**src/rtl/mctrl_pkg.sv**
```systemverilog
// Shared encodings and state type for the multicycle RV32 controller.
// Imported by mctrl_imm_decode and multicycle_controller.
package mctrl_pkg;

    localparam logic [6:0] OP_LOAD   = 7'b0000011;
    localparam logic [6:0] OP_STORE  = 7'b0100011;
    localparam logic [6:0] OP_RTYPE  = 7'b0110011;
    localparam logic [6:0] OP_ITYPE  = 7'b0010011;
    localparam logic [6:0] OP_BRANCH = 7'b1100011;
    localparam logic [6:0] OP_JAL    = 7'b1101111;
    localparam logic [6:0] OP_LUI    = 7'b0110111;

    localparam logic [2:0] IMM_I = 3'b000;
    localparam logic [2:0] IMM_S = 3'b001;
    localparam logic [2:0] IMM_B = 3'b010;
    localparam logic [2:0] IMM_J = 3'b011;
    localparam logic [2:0] IMM_U = 3'b100;

    localparam logic [2:0] ALU_ADD     = 3'b000;
    localparam logic [2:0] ALU_SUB     = 3'b001;
    localparam logic [2:0] ALU_SPECIAL = 3'b111;

    localparam logic [1:0] RES_ALUOUT = 2'b00;
    localparam logic [1:0] RES_MEM    = 2'b01;
    localparam logic [1:0] RES_ALU    = 2'b10;
    localparam logic [1:0] RES_IMM    = 2'b11;

    localparam logic [1:0] SRCA_PC    = 2'b00;
    localparam logic [1:0] SRCA_OLDPC = 2'b01;
    localparam logic [1:0] SRCA_RS1   = 2'b10;

    localparam logic [1:0] SRCB_RS2  = 2'b00;
    localparam logic [1:0] SRCB_IMM  = 2'b01;
    localparam logic [1:0] SRCB_FOUR = 2'b10;

    typedef enum logic [3:0] {
        FETCH, DECODE, MEMADR, MEMREAD, MEMWB, MEMWRITE,
        EXEC_R, EXEC_I, ALUWB, BRANCH, JAL, LUI_WB, TRAP
    } state_t;

endpackage

```
**src/rtl/mctrl_imm_decode.sv**
```systemverilog
// Opcode to immediate-format select for the multicycle controller.
// Purely combinational; unknown opcodes fall back to the I format.
module mctrl_imm_decode
    import mctrl_pkg::*;
#(
    parameter int IMM_SRC_W = 3
) (
    input  logic [6:0]           opcode,
    output logic [IMM_SRC_W-1:0] imm_src
);

    always_comb begin
        unique case (opcode)
            OP_STORE:  imm_src = IMM_SRC_W'(IMM_S);
            OP_BRANCH: imm_src = IMM_SRC_W'(IMM_B);
            OP_JAL:    imm_src = IMM_SRC_W'(IMM_J);
            OP_LUI:    imm_src = IMM_SRC_W'(IMM_U);
            default:   imm_src = IMM_SRC_W'(IMM_I);
        endcase
    end

endmodule

```
**src/rtl/multicycle_controller.sv**
```systemverilog
// Multicycle RV32 control FSM with shared memory port and retire counter.
// Define MCTRL_ILLEGAL_TRAP_EN to trap unknown opcodes instead of skipping them.
module multicycle_controller
    import mctrl_pkg::*;
#(
    parameter int ALU_OP_W  = 3,
    parameter int IMM_SRC_W = 3,
    parameter int CNT_W     = 32
) (
    input  logic                 clk,
    input  logic                 rst_n,
    input  logic [6:0]           opcode,
    input  logic [2:0]           funct3,
    input  logic                 alu_zero,
    input  logic                 mem_ready,
    output logic                 mem_req,
    output logic                 mem_write,
    output logic                 adr_src,
    output logic                 ir_write,
    output logic                 pc_update,
    output logic                 reg_write,
    output logic [IMM_SRC_W-1:0] imm_src,
    output logic [1:0]           alu_src_a,
    output logic [1:0]           alu_src_b,
    output logic [ALU_OP_W-1:0]  alu_op,
    output logic [1:0]           result_src,
    output logic [CNT_W-1:0]     instret,
    output logic                 illegal
);

    state_t state, state_nxt;
    logic   retire;
    logic   unused_funct3;

    logic                mreq_c, mwr_c, adr_c, irw_c, pcu_c, rw_c;
    logic [1:0]          srca_c, srcb_c, res_c;
    logic [ALU_OP_W-1:0] aop_c;
    logic [IMM_SRC_W-1:0] imm_dec;

    assign unused_funct3 = ^funct3[2:1];

    mctrl_imm_decode #(.IMM_SRC_W(IMM_SRC_W)) u_imm (
        .opcode  (opcode),
        .imm_src (imm_dec)
    );

    always_comb begin
        state_nxt = state;
        unique case (state)
            FETCH:    if (mem_ready) state_nxt = DECODE;
            DECODE: begin
                unique case (opcode)
                    OP_LOAD,
                    OP_STORE:  state_nxt = MEMADR;
                    OP_RTYPE:  state_nxt = EXEC_R;
                    OP_ITYPE:  state_nxt = EXEC_I;
                    OP_BRANCH: state_nxt = BRANCH;
                    OP_JAL:    state_nxt = JAL;
                    OP_LUI:    state_nxt = LUI_WB;
`ifdef MCTRL_ILLEGAL_TRAP_EN
                    default:   state_nxt = TRAP;
`else
                    default:   state_nxt = FETCH;
`endif
                endcase
            end
            MEMADR:   state_nxt = (opcode == OP_STORE) ? MEMWRITE : MEMREAD;
            MEMREAD:  if (mem_ready) state_nxt = MEMWB;
            MEMWB:    state_nxt = FETCH;
            MEMWRITE: if (mem_ready) state_nxt = FETCH;
            EXEC_R,
            EXEC_I:   state_nxt = ALUWB;
            ALUWB:    state_nxt = FETCH;
            BRANCH:   state_nxt = FETCH;
            JAL:      state_nxt = ALUWB;
            LUI_WB:   state_nxt = FETCH;
            TRAP:     state_nxt = TRAP;
            default:  state_nxt = FETCH;
        endcase
    end

    // An undecodable opcode leaves DECODE straight for FETCH and is not retired
    assign retire = (state_nxt == FETCH) && (state != FETCH) && (state != DECODE);

    always_ff @(posedge clk or negedge rst_n) begin
        if (!rst_n) begin
            state   <= FETCH;
            instret <= '0;
        end else begin
            state <= state_nxt;
            if (retire) instret <= instret + CNT_W'(1);
        end
    end

    always_comb begin
        mreq_c = 1'b0;
        mwr_c  = 1'b0;
        adr_c  = 1'b0;
        irw_c  = 1'b0;
        pcu_c  = 1'b0;
        rw_c   = 1'b0;
        srca_c = SRCA_PC;
        srcb_c = SRCB_RS2;
        aop_c  = ALU_OP_W'(ALU_ADD);
        res_c  = RES_ALUOUT;
        unique case (state)
            FETCH: begin
                mreq_c = 1'b1;
                irw_c  = mem_ready;
                pcu_c  = mem_ready;
                srcb_c = SRCB_FOUR;
                res_c  = RES_ALU;
            end
            DECODE: begin
                srca_c = SRCA_OLDPC;
                srcb_c = SRCB_IMM;
            end
            MEMADR: begin
                srca_c = SRCA_RS1;
                srcb_c = SRCB_IMM;
            end
            MEMREAD: begin
                mreq_c = 1'b1;
                adr_c  = 1'b1;
            end
            MEMWB: begin
                res_c = RES_MEM;
                rw_c  = 1'b1;
            end
            MEMWRITE: begin
                mreq_c = 1'b1;
                mwr_c  = 1'b1;
                adr_c  = 1'b1;
            end
            EXEC_R: begin
                srca_c = SRCA_RS1;
                aop_c  = ALU_OP_W'(ALU_SPECIAL);
            end
            EXEC_I: begin
                srca_c = SRCA_RS1;
                srcb_c = SRCB_IMM;
                aop_c  = ALU_OP_W'(ALU_SPECIAL);
            end
            ALUWB:  rw_c = 1'b1;
            BRANCH: begin
                srca_c = SRCA_RS1;
                aop_c  = ALU_OP_W'(ALU_SUB);
                pcu_c  = alu_zero ^ funct3[0];
            end
            JAL: begin
                srca_c = SRCA_OLDPC;
                srcb_c = SRCB_FOUR;
                pcu_c  = 1'b1;
            end
            LUI_WB: begin
                res_c = RES_IMM;
                rw_c  = 1'b1;
            end
            default: ;
        endcase
    end

    // Everything is held low while reset is asserted, even mid-access
    assign mem_req    = rst_n & mreq_c;
    assign mem_write  = rst_n & mwr_c;
    assign adr_src    = rst_n & adr_c;
    assign ir_write   = rst_n & irw_c;
    assign pc_update  = rst_n & pcu_c;
    assign reg_write  = rst_n & rw_c;
    assign alu_src_a  = rst_n ? srca_c : '0;
    assign alu_src_b  = rst_n ? srcb_c : '0;
    assign alu_op     = rst_n ? aop_c : '0;
    assign result_src = rst_n ? res_c : '0;
    assign imm_src    = rst_n ? imm_dec : '0;

`ifdef MCTRL_ILLEGAL_TRAP_EN
    assign illegal = rst_n && (state == TRAP);
`else
    assign illegal = 1'b0;
`endif

endmodule

```
**config.mk**
```make
export PLATFORM = ihp-sg13g2
export DESIGN_NAME = multicycle_controller
export DESIGN_NICKNAME = d
export VERILOG_FILES = /design/src/rtl/mctrl_pkg.sv /design/src/rtl/mctrl_imm_decode.sv /design/src/rtl/multicycle_controller.sv
export SDC_FILE = /design/constraint.sdc
export NUM_CORES = 1
export LEC_CHECK = 0
export BUFFER_PORTS_ARGS = -buffer_cell sg13g2_buf_2
export CORE_MARGIN = 20
export CORE_UTILIZATION = 58
export DETAILED_ROUTE_END_ITERATION = 12
export GPL_TIMING_DRIVEN = 0
export PLACE_DENSITY_LB_ADDON = 0.25
export SLEW_MARGIN = 25
export SYNTH_ARGS = -nofsm -noshare
export SYNTH_HDL_FRONTEND = slang
export SYNTH_SLANG_ARGS = --single-unit
```
**constraint.sdc**
```tcl
create_clock -name clk -period 1.94 [get_ports clk]
set_input_delay 0.291 -clock clk [delete_from_list [all_inputs] [get_ports clk]]
set_output_delay 0.291 -clock clk [all_outputs]
set_load 0.02 [all_outputs]
```
==> results of run 1 <==
metal layers:
layer   wire [um]  up-vias  global-route usage
Metal1          -     1107                   -
Metal2       4460      897               0.190
Metal3       3320       37               0.109
Metal4        145        0                   0
Metal5          0        -                   0
worst paths after layout:
path                                    startpoint  slack (ns)                      end
max                             state[3]$_DFF_PN0_        0.22  instret[17]$_DFFE_PN0P_
min                        instret[31]$_DFFE_PN0P_        0.28  instret[31]$_DFFE_PN0P_
max reg2reg                     state[3]$_DFF_PN0_        0.22  instret[17]$_DFFE_PN0P_
min reg2reg                instret[31]$_DFFE_PN0P_        0.28  instret[31]$_DFFE_PN0P_
max in group asynchronous                    rst_n        1.23   instret[1]$_DFFE_PN0P_
min in group asynchronous                    rst_n        0.41  instret[18]$_DFFE_PN0P_
layout make-up:
class | count | area share
Sequential cell | 36 | 0.367
Multi-Input combinational cell | 193 | 0.414
Clock inverter | 4 | 0.00453
Tie cell | 1 | 0.00151
Timing Repair Buffer | 77 | 0.139
Clock buffer | 9 | 0.0272
Inverter | 20 | 0.0226
Buffer | 13 | 0.0245
power by group:
part,switching [W],internal (W)
clock,0.000165,0.000176
sequential,0.0000484,0.00105
combinational,0.000165,0.000105
total,0.000378,0.00133
state kept, by name (all words and copies together), names as in the netlist:
| name | cells |
|---|---|
| instret | 32 |
| state | 4 |
worst max-delay path: cells and delay by family (launching register included):
kind | cells | cell delay [ns]
XOR/XNOR | 1 | 0.13
AND/OR/NAND/NOR | 1 | 0.21
buffers and inverters | 5 | 0.72
flip-flops | 1 | 0.21
AO/OA/AOI/OAI | 2 | 0.31
cell usage after synthesis (all sizes together):
cell type  number  share of area
nand2          22          0.041
or3             2         0.0064
and3            3         0.0096
nand2b          3         0.0068
buf            13          0.030
o21ai          14          0.032
a221oi          2         0.0073
inv            20          0.027
and2            3         0.0068
xor2           20          0.073
nor2b           6          0.014
nor4           18          0.052
dfrbpq         36           0.44
and4            3          0.011
xnor2          15          0.055
or4             1         0.0036
tielo           1         0.0018
nor2           25          0.045
nand3b          3         0.0096
a21o            1         0.0032
nor3           18          0.041
a22oi           7          0.019
or2             4         0.0091
a21oi           7          0.016
nand4           5          0.014
nand3          11          0.025
placed cells by master, fill, tap and decap left out, drive strengths merged:
| cell | synthesis | routed |
|---|---|---|
| a21o | 1 | 1 |
| a21oi | 7 | 7 |
| a221oi | 2 | 2 |
| a22oi | 7 | 7 |
| and2 | 3 | 3 |
| and3 | 3 | 3 |
| and4 | 3 | 3 |
| buf | 13 | 99 |
| dfrbpq | 36 | 36 |
| inv | 20 | 24 |
| nand2 | 22 | 22 |
| nand2b | 3 | 3 |
| nand3 | 11 | 11 |
| nand3b | 3 | 3 |
| nand4 | 5 | 5 |
| nor2 | 25 | 25 |
| nor2b | 6 | 6 |
| nor3 | 18 | 18 |
| nor4 | 18 | 18 |
| o21ai | 14 | 14 |
| or2 | 4 | 4 |
| or3 | 2 | 2 |
| or4 | 1 | 1 |
| tielo | 1 | 1 |
| xnor2 | 15 | 15 |
| xor2 | 20 | 20 |
kinds of logic after synthesis:
kind of cell	share of synthesized area
flip-flops	0.442
AO/OA/AOI/OAI	0.0773
buffers and inverters	0.0569
AND/OR/NAND/NOR	0.294
other	0.00182
XOR/XNOR	0.127
metrics by stage:
stage	hold slack, ns	total power, W	cells	cell area, um^2	utilization
after floorplan	0.316	0.00126	263	3990	-
final	0.282	0.00171	353	4810	0.734
after CTS	0.286	0.00172	353	4810	0.734
after global routing	0.300	0.00177	353	4810	0.734
after global placement	0.268	0.00137	323	4530	0.692
after detailed placement	0.270	0.00138	340	4660	0.710
==> run summary, run 1 <==
outcome -> finished clean
Register Area -> 1760 um^2
syn_nets -> 277
Die ar. -> 15100 um^2
H-tree depth -> 3
CTS tree -> done
pre-CTS setup slack -> 0.180 ns
YS warnings -> 1
num rows -> 21
TritonRoute pass-1 iters -> 4
Fmax -> 0.581 GHz
initial antenna violation count -> 0
max-slew violations -> 0
DRC errors left -> 0
Cells after Synth -> 263
Area Growth Syn to Fin -> 20.6%
max-fanout violation count -> 0
CTS resizes -> 0
antenna-violating nets left -> 0
max cap viols -> 0
R2R depth -> 9
first-pass GRT wire length -> 12.7 mm
Die Ht -> 123 um
post-cts hold buffer count -> 0
Initial DRC Count -> 70
antenna cells -> 0
Final Critical Period -> 1.72 ns
VDD IR-drop max -> 4.23 mV
post-synth cell types -> 30
Top Ports -> 65
P_leak -> 131 nW
Mean Syn Cell Area -> 15.2 um^2
multi-input logic area -> 1990 um^2
CTS Buffer Depth -> 2
register area share after synthesis -> 0.442
Via Count -> 2041
crit path cell chain -> buf_2 -> buf_1 -> inv_1 -> a221oi_1 -> o21ai_1 -> buf_2 -> buf_1 -> nor4_1 -> xnor2_1
fraction of layout cells with a size suffix above 1 -> 0.215
Hold Violations, Final -> 0
per-cell routed wire length -> 22.5 um
clock skew -> 0.00470 ns
Min-Delay Path Class -> reg2reg
crit end category -> register
Startpoint Class -> register
Critical Path AT -> 1.80 ns
CTS buffer count -> 9
total grt overflow -> 0
core area -> 6550 um^2
Worst-Skew Late Latency -> 0.21 ns
slowest stage delay, CP -> 0.21 ns
Post-Synthesis Cell Area -> 3990 um^2
Detailed Place HPWL -> 6.50 mm
vias per cell -> 5.78
WL final -> 7.93 mm
postcts setup bufs -> 0
routability cong. -> 0.504
Worst Hold Path Cells -> 1
RSZ-0062 raised after global routing -> no
number of global-route vias before repair -> 2044
Tap Count -> 0
clock sinks -> 36
initial core utilization -> 0.609
Slew @ Worst Pin -> 0.276 ns
Slew headroom -> 0.890
Final WS setup -> 0.220 ns
Fin Setup TNS -> 0 ns
pin count of the biggest net entering global routing -> 9
die width -> 123 um
number of port buffers -> 60
Post-layout nets -> 365
fillers -> 326
CP max stage cell -> dfrbpq_1
Root Driver -> buf_4
pwr dens -> 356 nW/um^2
clock slew seen by the registers of the worst setup and hold paths -> 0.04 ns
fin crit share -> 0.886
WS Path Type -> reg2reg
post-synthesis register bit count -> 36
WP data required -> 2.02 ns
Setup-failing EPs final -> 0
worst-path fanout max -> 8
All-Layer GR Usage -> 0.0723
Power figures use the tool's default switching activity.
==> run 2, diff against run 1 <==
RECOVER_POWER = 100   (was not set)
==> run 2 against run 1 <==
Effect of this change: via count rose by 1.3%; combinational power fell by 6%; cell area shrank 2.3%; sequential share of layout area rose by 0.88 points; clock skew about the same; core utilization decreased by 1.7 points.
==> run summary, run 2 (same netlist as run 1, synthesis figures left out) <==
Die Ht -> 123 um (unchanged)
RSZ-0062 raised after global routing -> no (unchanged)
Regs by FF count -> instret x32, state x4 (unchanged)
CP bufs+invs -> 5 (unchanged)
crit path cell chain -> buf_1 -> buf_1 -> inv_1 -> a221oi_1 -> o21ai_1 -> buf_1 -> buf_1 -> nor4_1 -> xnor2_1 (was buf_2 -> buf_1 -> inv_1 -> a221oi_1 -> o21ai_1 -> buf_2 -> buf_1 -> nor4_1 -> xnor2_1)
All-Layer GR Usage -> 0.0723 (unchanged)
routed wl Metal3 -> 3.37 mm (was 3.32 mm)
DRC errors left -> 0 (unchanged)
CTS Buffer Depth -> 2 (unchanged)
WS Path Type -> reg2reg (unchanged)
Final Critical Period -> 1.76 ns (was 1.72 ns)
fraction of layout cells with a size suffix above 1 -> 0.0567 (was 0.215)
Worst-Skew Late Latency -> 0.21 ns (about the same)
clock sinks -> 36 (unchanged)
placed standard-cell area -> 4660 um^2 (unchanged)
Hold Violations, Final -> 0 (unchanged)
CP max stage cell -> nor4_1 (was dfrbpq_1)
crit end category -> register (unchanged)
VDD IR-drop max -> 3.77 mV (was 4.23 mV)
CTS buffer count -> 9 (unchanged)
Biggest register -> instret (unchanged)
WP data required -> 2.02 ns (about the same)
per-cell routed wire length -> 22.4 um (was 22.5 um)
initial antenna violation count -> 0 (unchanged)
Hold WS -> 0.282 ns (about the same)
antenna-violating nets left -> 0 (unchanged)
clock skew -> 0.00485 ns (was 0.00470 ns)
Setup-failing EPs final -> 0 (unchanged)
max-fanout violation count -> 0 (unchanged)
Critical Path AT -> 1.83 ns (was 1.80 ns)
Metal2 WL -> 4.37 mm (was 4.46 mm)
fin crit share -> 0.907 (was 0.886)
antenna cells -> 0 (unchanged)
outcome -> finished clean (unchanged)
Metal4 WL post-DR -> 162 um (was 145 um)
clock slew seen by the registers of the worst setup and hold paths -> 0.04 ns (about the same)
max FFs per register -> 32 (unchanged)
Top Ports -> 65 (unchanged)
pwr dens -> 360 nW/um^2 (was 356 nW/um^2)
P_leak -> 130 nW (was 131 nW)
Slew @ Worst Pin -> 0.278 ns (was 0.276 ns)
commonest non-fill, non-tap cell in the layout -> buf_1 (was buf_2)
num rows -> 21 (unchanged)
Post-layout nets -> 365 (unchanged)
vias per cell -> 5.86 (was 5.78)
Via Count -> 2067 (was 2041)
max-slew violations -> 0 (unchanged)
Worst path most repeated cell -> buf_1
slowest stage delay, CP -> 0.21 ns (about the same)
CTS resizes -> 0 (unchanged)
WL final -> 7.91 mm (was 7.93 mm)
die width -> 123 um (unchanged)
TritonRoute pass-1 iters -> 4 (unchanged)
number of global-route vias before repair -> 2044 (unchanged)
number of port buffers -> 60 (unchanged)
Slew headroom -> 0.889 (was 0.890)
core area -> 6550 um^2 (unchanged)
Die ar. -> 15100 um^2 (unchanged)
fin area -> 4700 um^2 (was 4810 um^2)
max cap viols -> 0 (unchanged)
fin util -> 0.717 (was 0.734)
Area Growth Syn to Fin -> 17.7% (was 20.6%)
Root Driver -> buf_4 (unchanged)
total grt overflow -> 0 (unchanged)
fillers -> 348 (was 326)
most frequent cells in the layout -> buf_1, dfrbpq_1, nor2_1, inv_1, nand2_1 (was buf_2, dfrbpq_1, nor2_1, buf_1, inv_1)
Fin Setup TNS -> 0 ns (unchanged)
pin count of the biggest net entering global routing -> 9 (unchanged)
H-tree depth -> 3 (unchanged)
CTS tree -> done (unchanged)
worst-path fanout max -> 8 (unchanged)
Min-Delay Path Class -> reg2reg (unchanged)
Initial DRC Count -> 62 (was 70)
routability cong. -> 0.504 (unchanged)
Startpoint Class -> register (unchanged)
first-pass GRT wire length -> 12.7 mm (unchanged)
post-cts hold buffer count -> 0 (unchanged)
Fmax -> 0.568 GHz (was 0.581 GHz)
delay-heaviest family, CP -> buffers and inverters (unchanged)
postcts setup bufs -> 0 (unchanged)
initial core utilization -> 0.609 (unchanged)
Power, Total -> 0.00169 W (was 0.00171 W)
Tap Count -> 0 (unchanged)
Detailed Place HPWL -> 6.50 mm (unchanged)
==> run 2: cell types whose count changed in the layout (fill, tap and decap cells not counted) <==
cell and delta:
nand2_2 -1, nor4_1 +1, nor4_2 -1, nand2_1 +1, buf_1 +54, buf_2 -54
==> run 2: layout make-up <==
cell class	instances	area (um^2)	area share
Multi-Input combinational cell	193	1980	0.421
Clock buffer	9	131	0.0278
Buffer	13	112	0.0240
Timing Repair Buffer	77	575	0.122
Tie cell	1	7.26	0.00155
Inverter	20	109	0.0232
Clock inverter	4	21.8	0.00464
Sequential cell	36	1760	0.376
==> run 2: worst paths after layout <==
path / startpoint / endpoint / slack, ns / cells past startpoint
max: state[3]$_DFF_PN0_ / instret[17]$_DFFE_PN0P_ / 0.18 / 9
min: instret[31]$_DFFE_PN0P_ / instret[31]$_DFFE_PN0P_ / 0.28 / 1
max reg2reg: state[3]$_DFF_PN0_ / instret[17]$_DFFE_PN0P_ / 0.18 / 9
min reg2reg: instret[31]$_DFFE_PN0P_ / instret[31]$_DFFE_PN0P_ / 0.28 / 1
max in group asynchronous: rst_n / instret[11]$_DFFE_PN0P_ / 1.21 / 3
min in group asynchronous: rst_n / instret[18]$_DFFE_PN0P_ / 0.43 / 2
==> run 2: metal layers <==
metal / vias to the layer above / share of wire / global-route usage
Metal2: 925 / 0.55 / 0.190
Metal3: 34 / 0.43 / 0.109
Metal1: 1108 / - / -
Metal4: 0 / 0.020 / 0
Metal5: - / 0 / 0
==> run 2: per-stage QoR <==
| stage | cells | setup WS (ns) |
|---|---|---|
| 2_1_floorplan | 263 | 0.578 |
| 3_3_place_gp | 323 | 0.261 |
| 3_5_place_dp | 340 | 0.180 |
| 4_1_cts | 353 | 0.227 |
| 5_1_grt | 353 | 0.0271 |
| 6_report | 353 | 0.181 |
==> run 2: power by group <==
part           switching [W]  internal, W
clock network       0.000164     0.000176
registers          0.0000470      0.00105
logic               0.000165    0.0000886
total               0.000375      0.00132
==> run 3, diff against run 2 <==
ABC_AREA = 1   (was not set)
CORE_UTILIZATION = 57   (was 58)
==> run 3 against run 2 <==
Effect of this change: routed wire length shrank 9.2%; first-iteration DRC count grew 19%; register-to-register slack lost 0.07 ns; sequential share of layout area grew 0.84 points; fmax shrank 3.8%; count of clock-buffer cells in the layout is the same; clock power is essentially flat; worst setup slack lost 0.069 ns; final cell count shrank 0.85%; largest power group unchanged; highest routed layer unchanged.
==> run summary, run 3 <==
Die ar. -> 14500 um^2 (was 15100 um^2)
VDD IR-drop max -> 2.86 mV (was 3.77 mV)
crit end category -> register (unchanged)
P_leak -> 115 nW (was 130 nW)
post-synth top area cell -> dfrbpq_1 (unchanged)
CTS Buffer Depth -> 2 (unchanged)
clock group share of total power -> 0.171 (was 0.201)
pwr dens -> 432 nW/um^2 (was 360 nW/um^2)
non-filler cells, final -> 350 (was 353)
antenna-violating nets left -> 0 (unchanged)
first-pass GRT wire length -> 11.1 mm (was 12.7 mm)
simple-gate share of the synthesized area -> 0.290 (was 0.294)
WS Path Type -> reg2reg (unchanged)
Post-Synthesis Cell Area -> 3680 um^2 (was 3990 um^2)
Mean Syn Cell Area -> 14.9 um^2 (was 15.2 um^2)
main flop type after synthesis -> dfrbpq_1 (unchanged)
num rows -> 20 (was 21)
clock slew seen by the registers of the worst setup and hold paths -> 0.04 ns (about the same)
CTS buffer count -> 9 (unchanged)
fraction of layout cells with a size suffix above 1 -> 0.209 (was 0.0567)
syn_nets -> 261 (was 277)
Worst Hold Path Cells -> 1 (unchanged)
die width -> 120 um (was 123 um)
Tap Count -> 0 (unchanged)
Die Ht -> 120 um (was 123 um)
Compound-Gate Fraction of Synth Area -> 0.0537 (was 0.0773)
Biggest register -> instret (unchanged)
number of port buffers -> 61 (was 60)
register area share after synthesis -> 0.479 (was 0.442)
post-synth cell types -> 24 (was 30)
placed insts -> 317 (was 340)
fin crit share -> 0.942 (was 0.907)
Startpoint Class -> register (unchanged)
post-synth top area share -> 0.479 (was 0.442)
worst reg2reg endpoint -> instret[29]$_DFFE_PN0P_ (was instret[17]$_DFFE_PN0P_)
DRC errors left -> 0 (unchanged)
Initial DRC Count -> 74 (was 62)
NetSw -> 0.000512 W (was 0.000375 W)
total grt overflow -> 0 (unchanged)
internal power -> 0.00148 W (was 0.00132 W)
reg2reg setup slack -> 0.11 ns (was 0.18 ns)
worst-path fanout max -> 8 (unchanged)
Synth area leaders -> dfrbpq_1, xnor2_1, nand2_1 (was dfrbpq_1, xor2_1, xnor2_1)
Area Growth Syn to Fin -> 25.3% (was 17.7%)
clock skew -> 0.00494 ns (was 0.00485 ns)
outcome -> finished clean (unchanged)
per-cell routed wire length -> 20.5 um (was 22.4 um)
multiplexer share of the synthesized area -> 0 (unchanged)
Slew headroom -> 0.895 (was 0.889)
Hold WS -> 0.273 ns (was 0.282 ns)
Via Count -> 1835 (was 2067)
Setup-failing EPs final -> 0 (unchanged)
Min-Delay Path Class -> reg2reg (unchanged)
Flop pwr share -> 0.584 (was 0.650)
max-slew violations -> 0 (unchanged)
Post-synth top cells -> dfrbpq_1, nand2_1, inv_1 (was dfrbpq_1, nor2_1, nand2_1)
H-tree depth -> 3 (unchanged)
max-fanout violation count -> 0 (unchanged)
YS warnings -> 1 (unchanged)
max cap viols -> 0 (unchanged)
hold path start -> instret[31]$_DFFE_PN0P_ (unchanged)
Min-Delay Endpoint -> instret[31]$_DFFE_PN0P_ (unchanged)
WP data required -> 2.04 ns (was 2.02 ns)
combinational power share -> 0.245 (was 0.150)
Final Critical Period -> 1.83 ns (was 1.76 ns)
routability cong. -> 0.501 (was 0.504)
Critical Path AT -> 1.92 ns (was 1.83 ns)
largest family of logic cells by synthesized area -> simple AND/OR/NAND/NOR gates (unchanged)
Slew @ Worst Pin -> 0.263 ns (was 0.278 ns)
Post-layout nets -> 362 (was 365)
Detailed Place HPWL -> 5.59 mm (was 6.50 mm)
max FFs per register -> 32 (unchanged)
Root Driver -> buf_4 (unchanged)
Sw Share -> 0.257 (was 0.222)
number of global-route vias before repair -> 1811 (was 2044)
R2R depth -> 17 (was 9)
Worst-Skew Late Latency -> 0.22 ns (was 0.21 ns)
post-synthesis register bit count -> 36 (unchanged)
TritonRoute pass-1 iters -> 4 (unchanged)
Hold Violations, Final -> 0 (unchanged)
initial core utilization -> 0.607 (was 0.609)
Fmax -> 0.547 GHz (was 0.568 GHz)
vias per cell -> 5.24 (was 5.86)
worst reg2reg path startpoint -> state[1]$_DFF_PN0_ (was state[3]$_DFF_PN0_)
pin count of the biggest net entering global routing -> 9 (unchanged)
Cells after Synth -> 247 (was 263)
most frequent cells in the layout -> buf_1, inv_1, dfrbpq_1, nand2_1, buf_2 (was buf_1, dfrbpq_1, nor2_1, inv_1, nand2_1)
CTS tree -> done (unchanged)
clock sinks -> 36 (unchanged)
post-synthesis xor/xnor area fraction -> 0.106 (was 0.127)
commonest non-fill, non-tap cell in the layout -> buf_1 (unchanged)
Regs by FF count -> instret x32, state x4 (unchanged)
Top Ports -> 65 (unchanged)
initial antenna violation count -> 0 (unchanged)
core area -> 6060 um^2 (was 6550 um^2)
WL final -> 7.18 mm (was 7.91 mm)
antenna cells -> 0 (unchanged)
All-Layer GR Usage -> 0.0695 (was 0.0723)
run 3: cell types whose count changed after synthesis, sizes merged, moves of 4 or more:
cell / delta
nand4: +4
a21oi: +5
xor2: -12
buf: -9
nor3: -8
inv: +17
o21ai: -7
nor4: -15
nor2b: +5
nand3: +6
a22oi: -7
xnor2: +4
nand2: +19
run 3: metrics by stage:
stage,util,setup WS [ns],setup TNS [ns],total power (W),instance area [um^2]
after floorplan,-,0.0934,0,0.00147,3680
after global placement,0.699,-0.230,-1.37,0.00161,4230
after detailed placement,0.710,-0.291,-1.92,0.00163,4300
after CTS,0.743,0.00235,0,0.00197,4500
after global routing,0.761,-0.0511,-0.113,0.00209,4610
final,0.761,0.112,0,0.00199,4610
run 3: logic make-up (layout without fill, tap and decap cells):
group	Yosys count	after routing
xor gates and xnor gates	27	27
buffers and inverters	41	144
other	1	1
and+or+nand+nor	121	121
DFF	36	36
AOI/OAI and AO/OA	21	21
run 3: cell type report:
class	count	area, um^2
fillers	291	1450
clock buffers	9	131
repair buffers	90	724
tie cells	1	7.26
inverters	37	212
multi-input cells	169	1700
plain buffers	4	45.4
clock inverters	4	21.8
flip-flops and latches	36	1770
run 3: worst max-delay path, stage by stage (launching register included):
cell	delay (ns)
dfrbpq_2	0.19
buf_8	0.07
buf_8	0.07
inv_2	0.03
nand2_2	0.04
nor2_2	0.05
buf_1	0.09
nand2_1	0.04
nand3_1	0.11
nor2_2	0.09
nand4_1	0.11
buf_2	0.12
nor3_2	0.12
nand3_1	0.14
nor3_2	0.16
nand3_1	0.15
inv_1	0.07
a21oi_1	0.05
run 3: power by group through the flow:
| stage | registers, W | logic, W | clock network [W] |
|---|---|---|---|
| 5_1_grt | 0.00117 | 0.000543 | 0.000378 |
| 3_3_place_gp | 0.00116 | 0.000448 | 0 |
| 3_5_place_dp | 0.00117 | 0.000465 | 0 |
| 6_report | 0.00116 | 0.000489 | 0.000340 |
| 2_1_floorplan | 0.00119 | 0.000274 | 0 |
| 4_1_cts | 0.00115 | 0.000470 | 0.000347 |
run 3: layer usage:
metal / vias up / share of wire / track usage / wire length [um]
Metal1: 1015 / - / - / -
Metal2: 788 / 0.57 / 0.185 / 4120
Metal3: 32 / 0.41 / 0.104 / 2910
Metal4: 0 / 0.021 / 0 / 149
Metal5: - / 0 / 0 / 0
run 3: repair_timing:
item,in CTS,in global routing
pin swaps,2,13
endpoints found under the setup margin,10,13
resized for setup,2,18
hold buffers,0,0
setup buffers,6,14
run 3: how the worst max path moves through the flow:
stage / depth (start not counted) / to / start / slack, ns
floorplan: 12 / instret[30]$_DFFE_PN0P_ / opcode[0] / 0.09
global placement: 13 / instret[30]$_DFFE_PN0P_ / opcode[0] / -0.23
detailed placement: 13 / instret[30]$_DFFE_PN0P_ / opcode[0] / -0.29
CTS: 19 / instret[10]$_DFFE_PN0P_ / state[1]$_DFF_PN0_ / 0.002
global route: 16 / instret[29]$_DFFE_PN0P_ / state[2]$_DFF_PN0_ / -0.05
finish: 17 / instret[29]$_DFFE_PN0P_ / state[1]$_DFF_PN0_ / 0.11
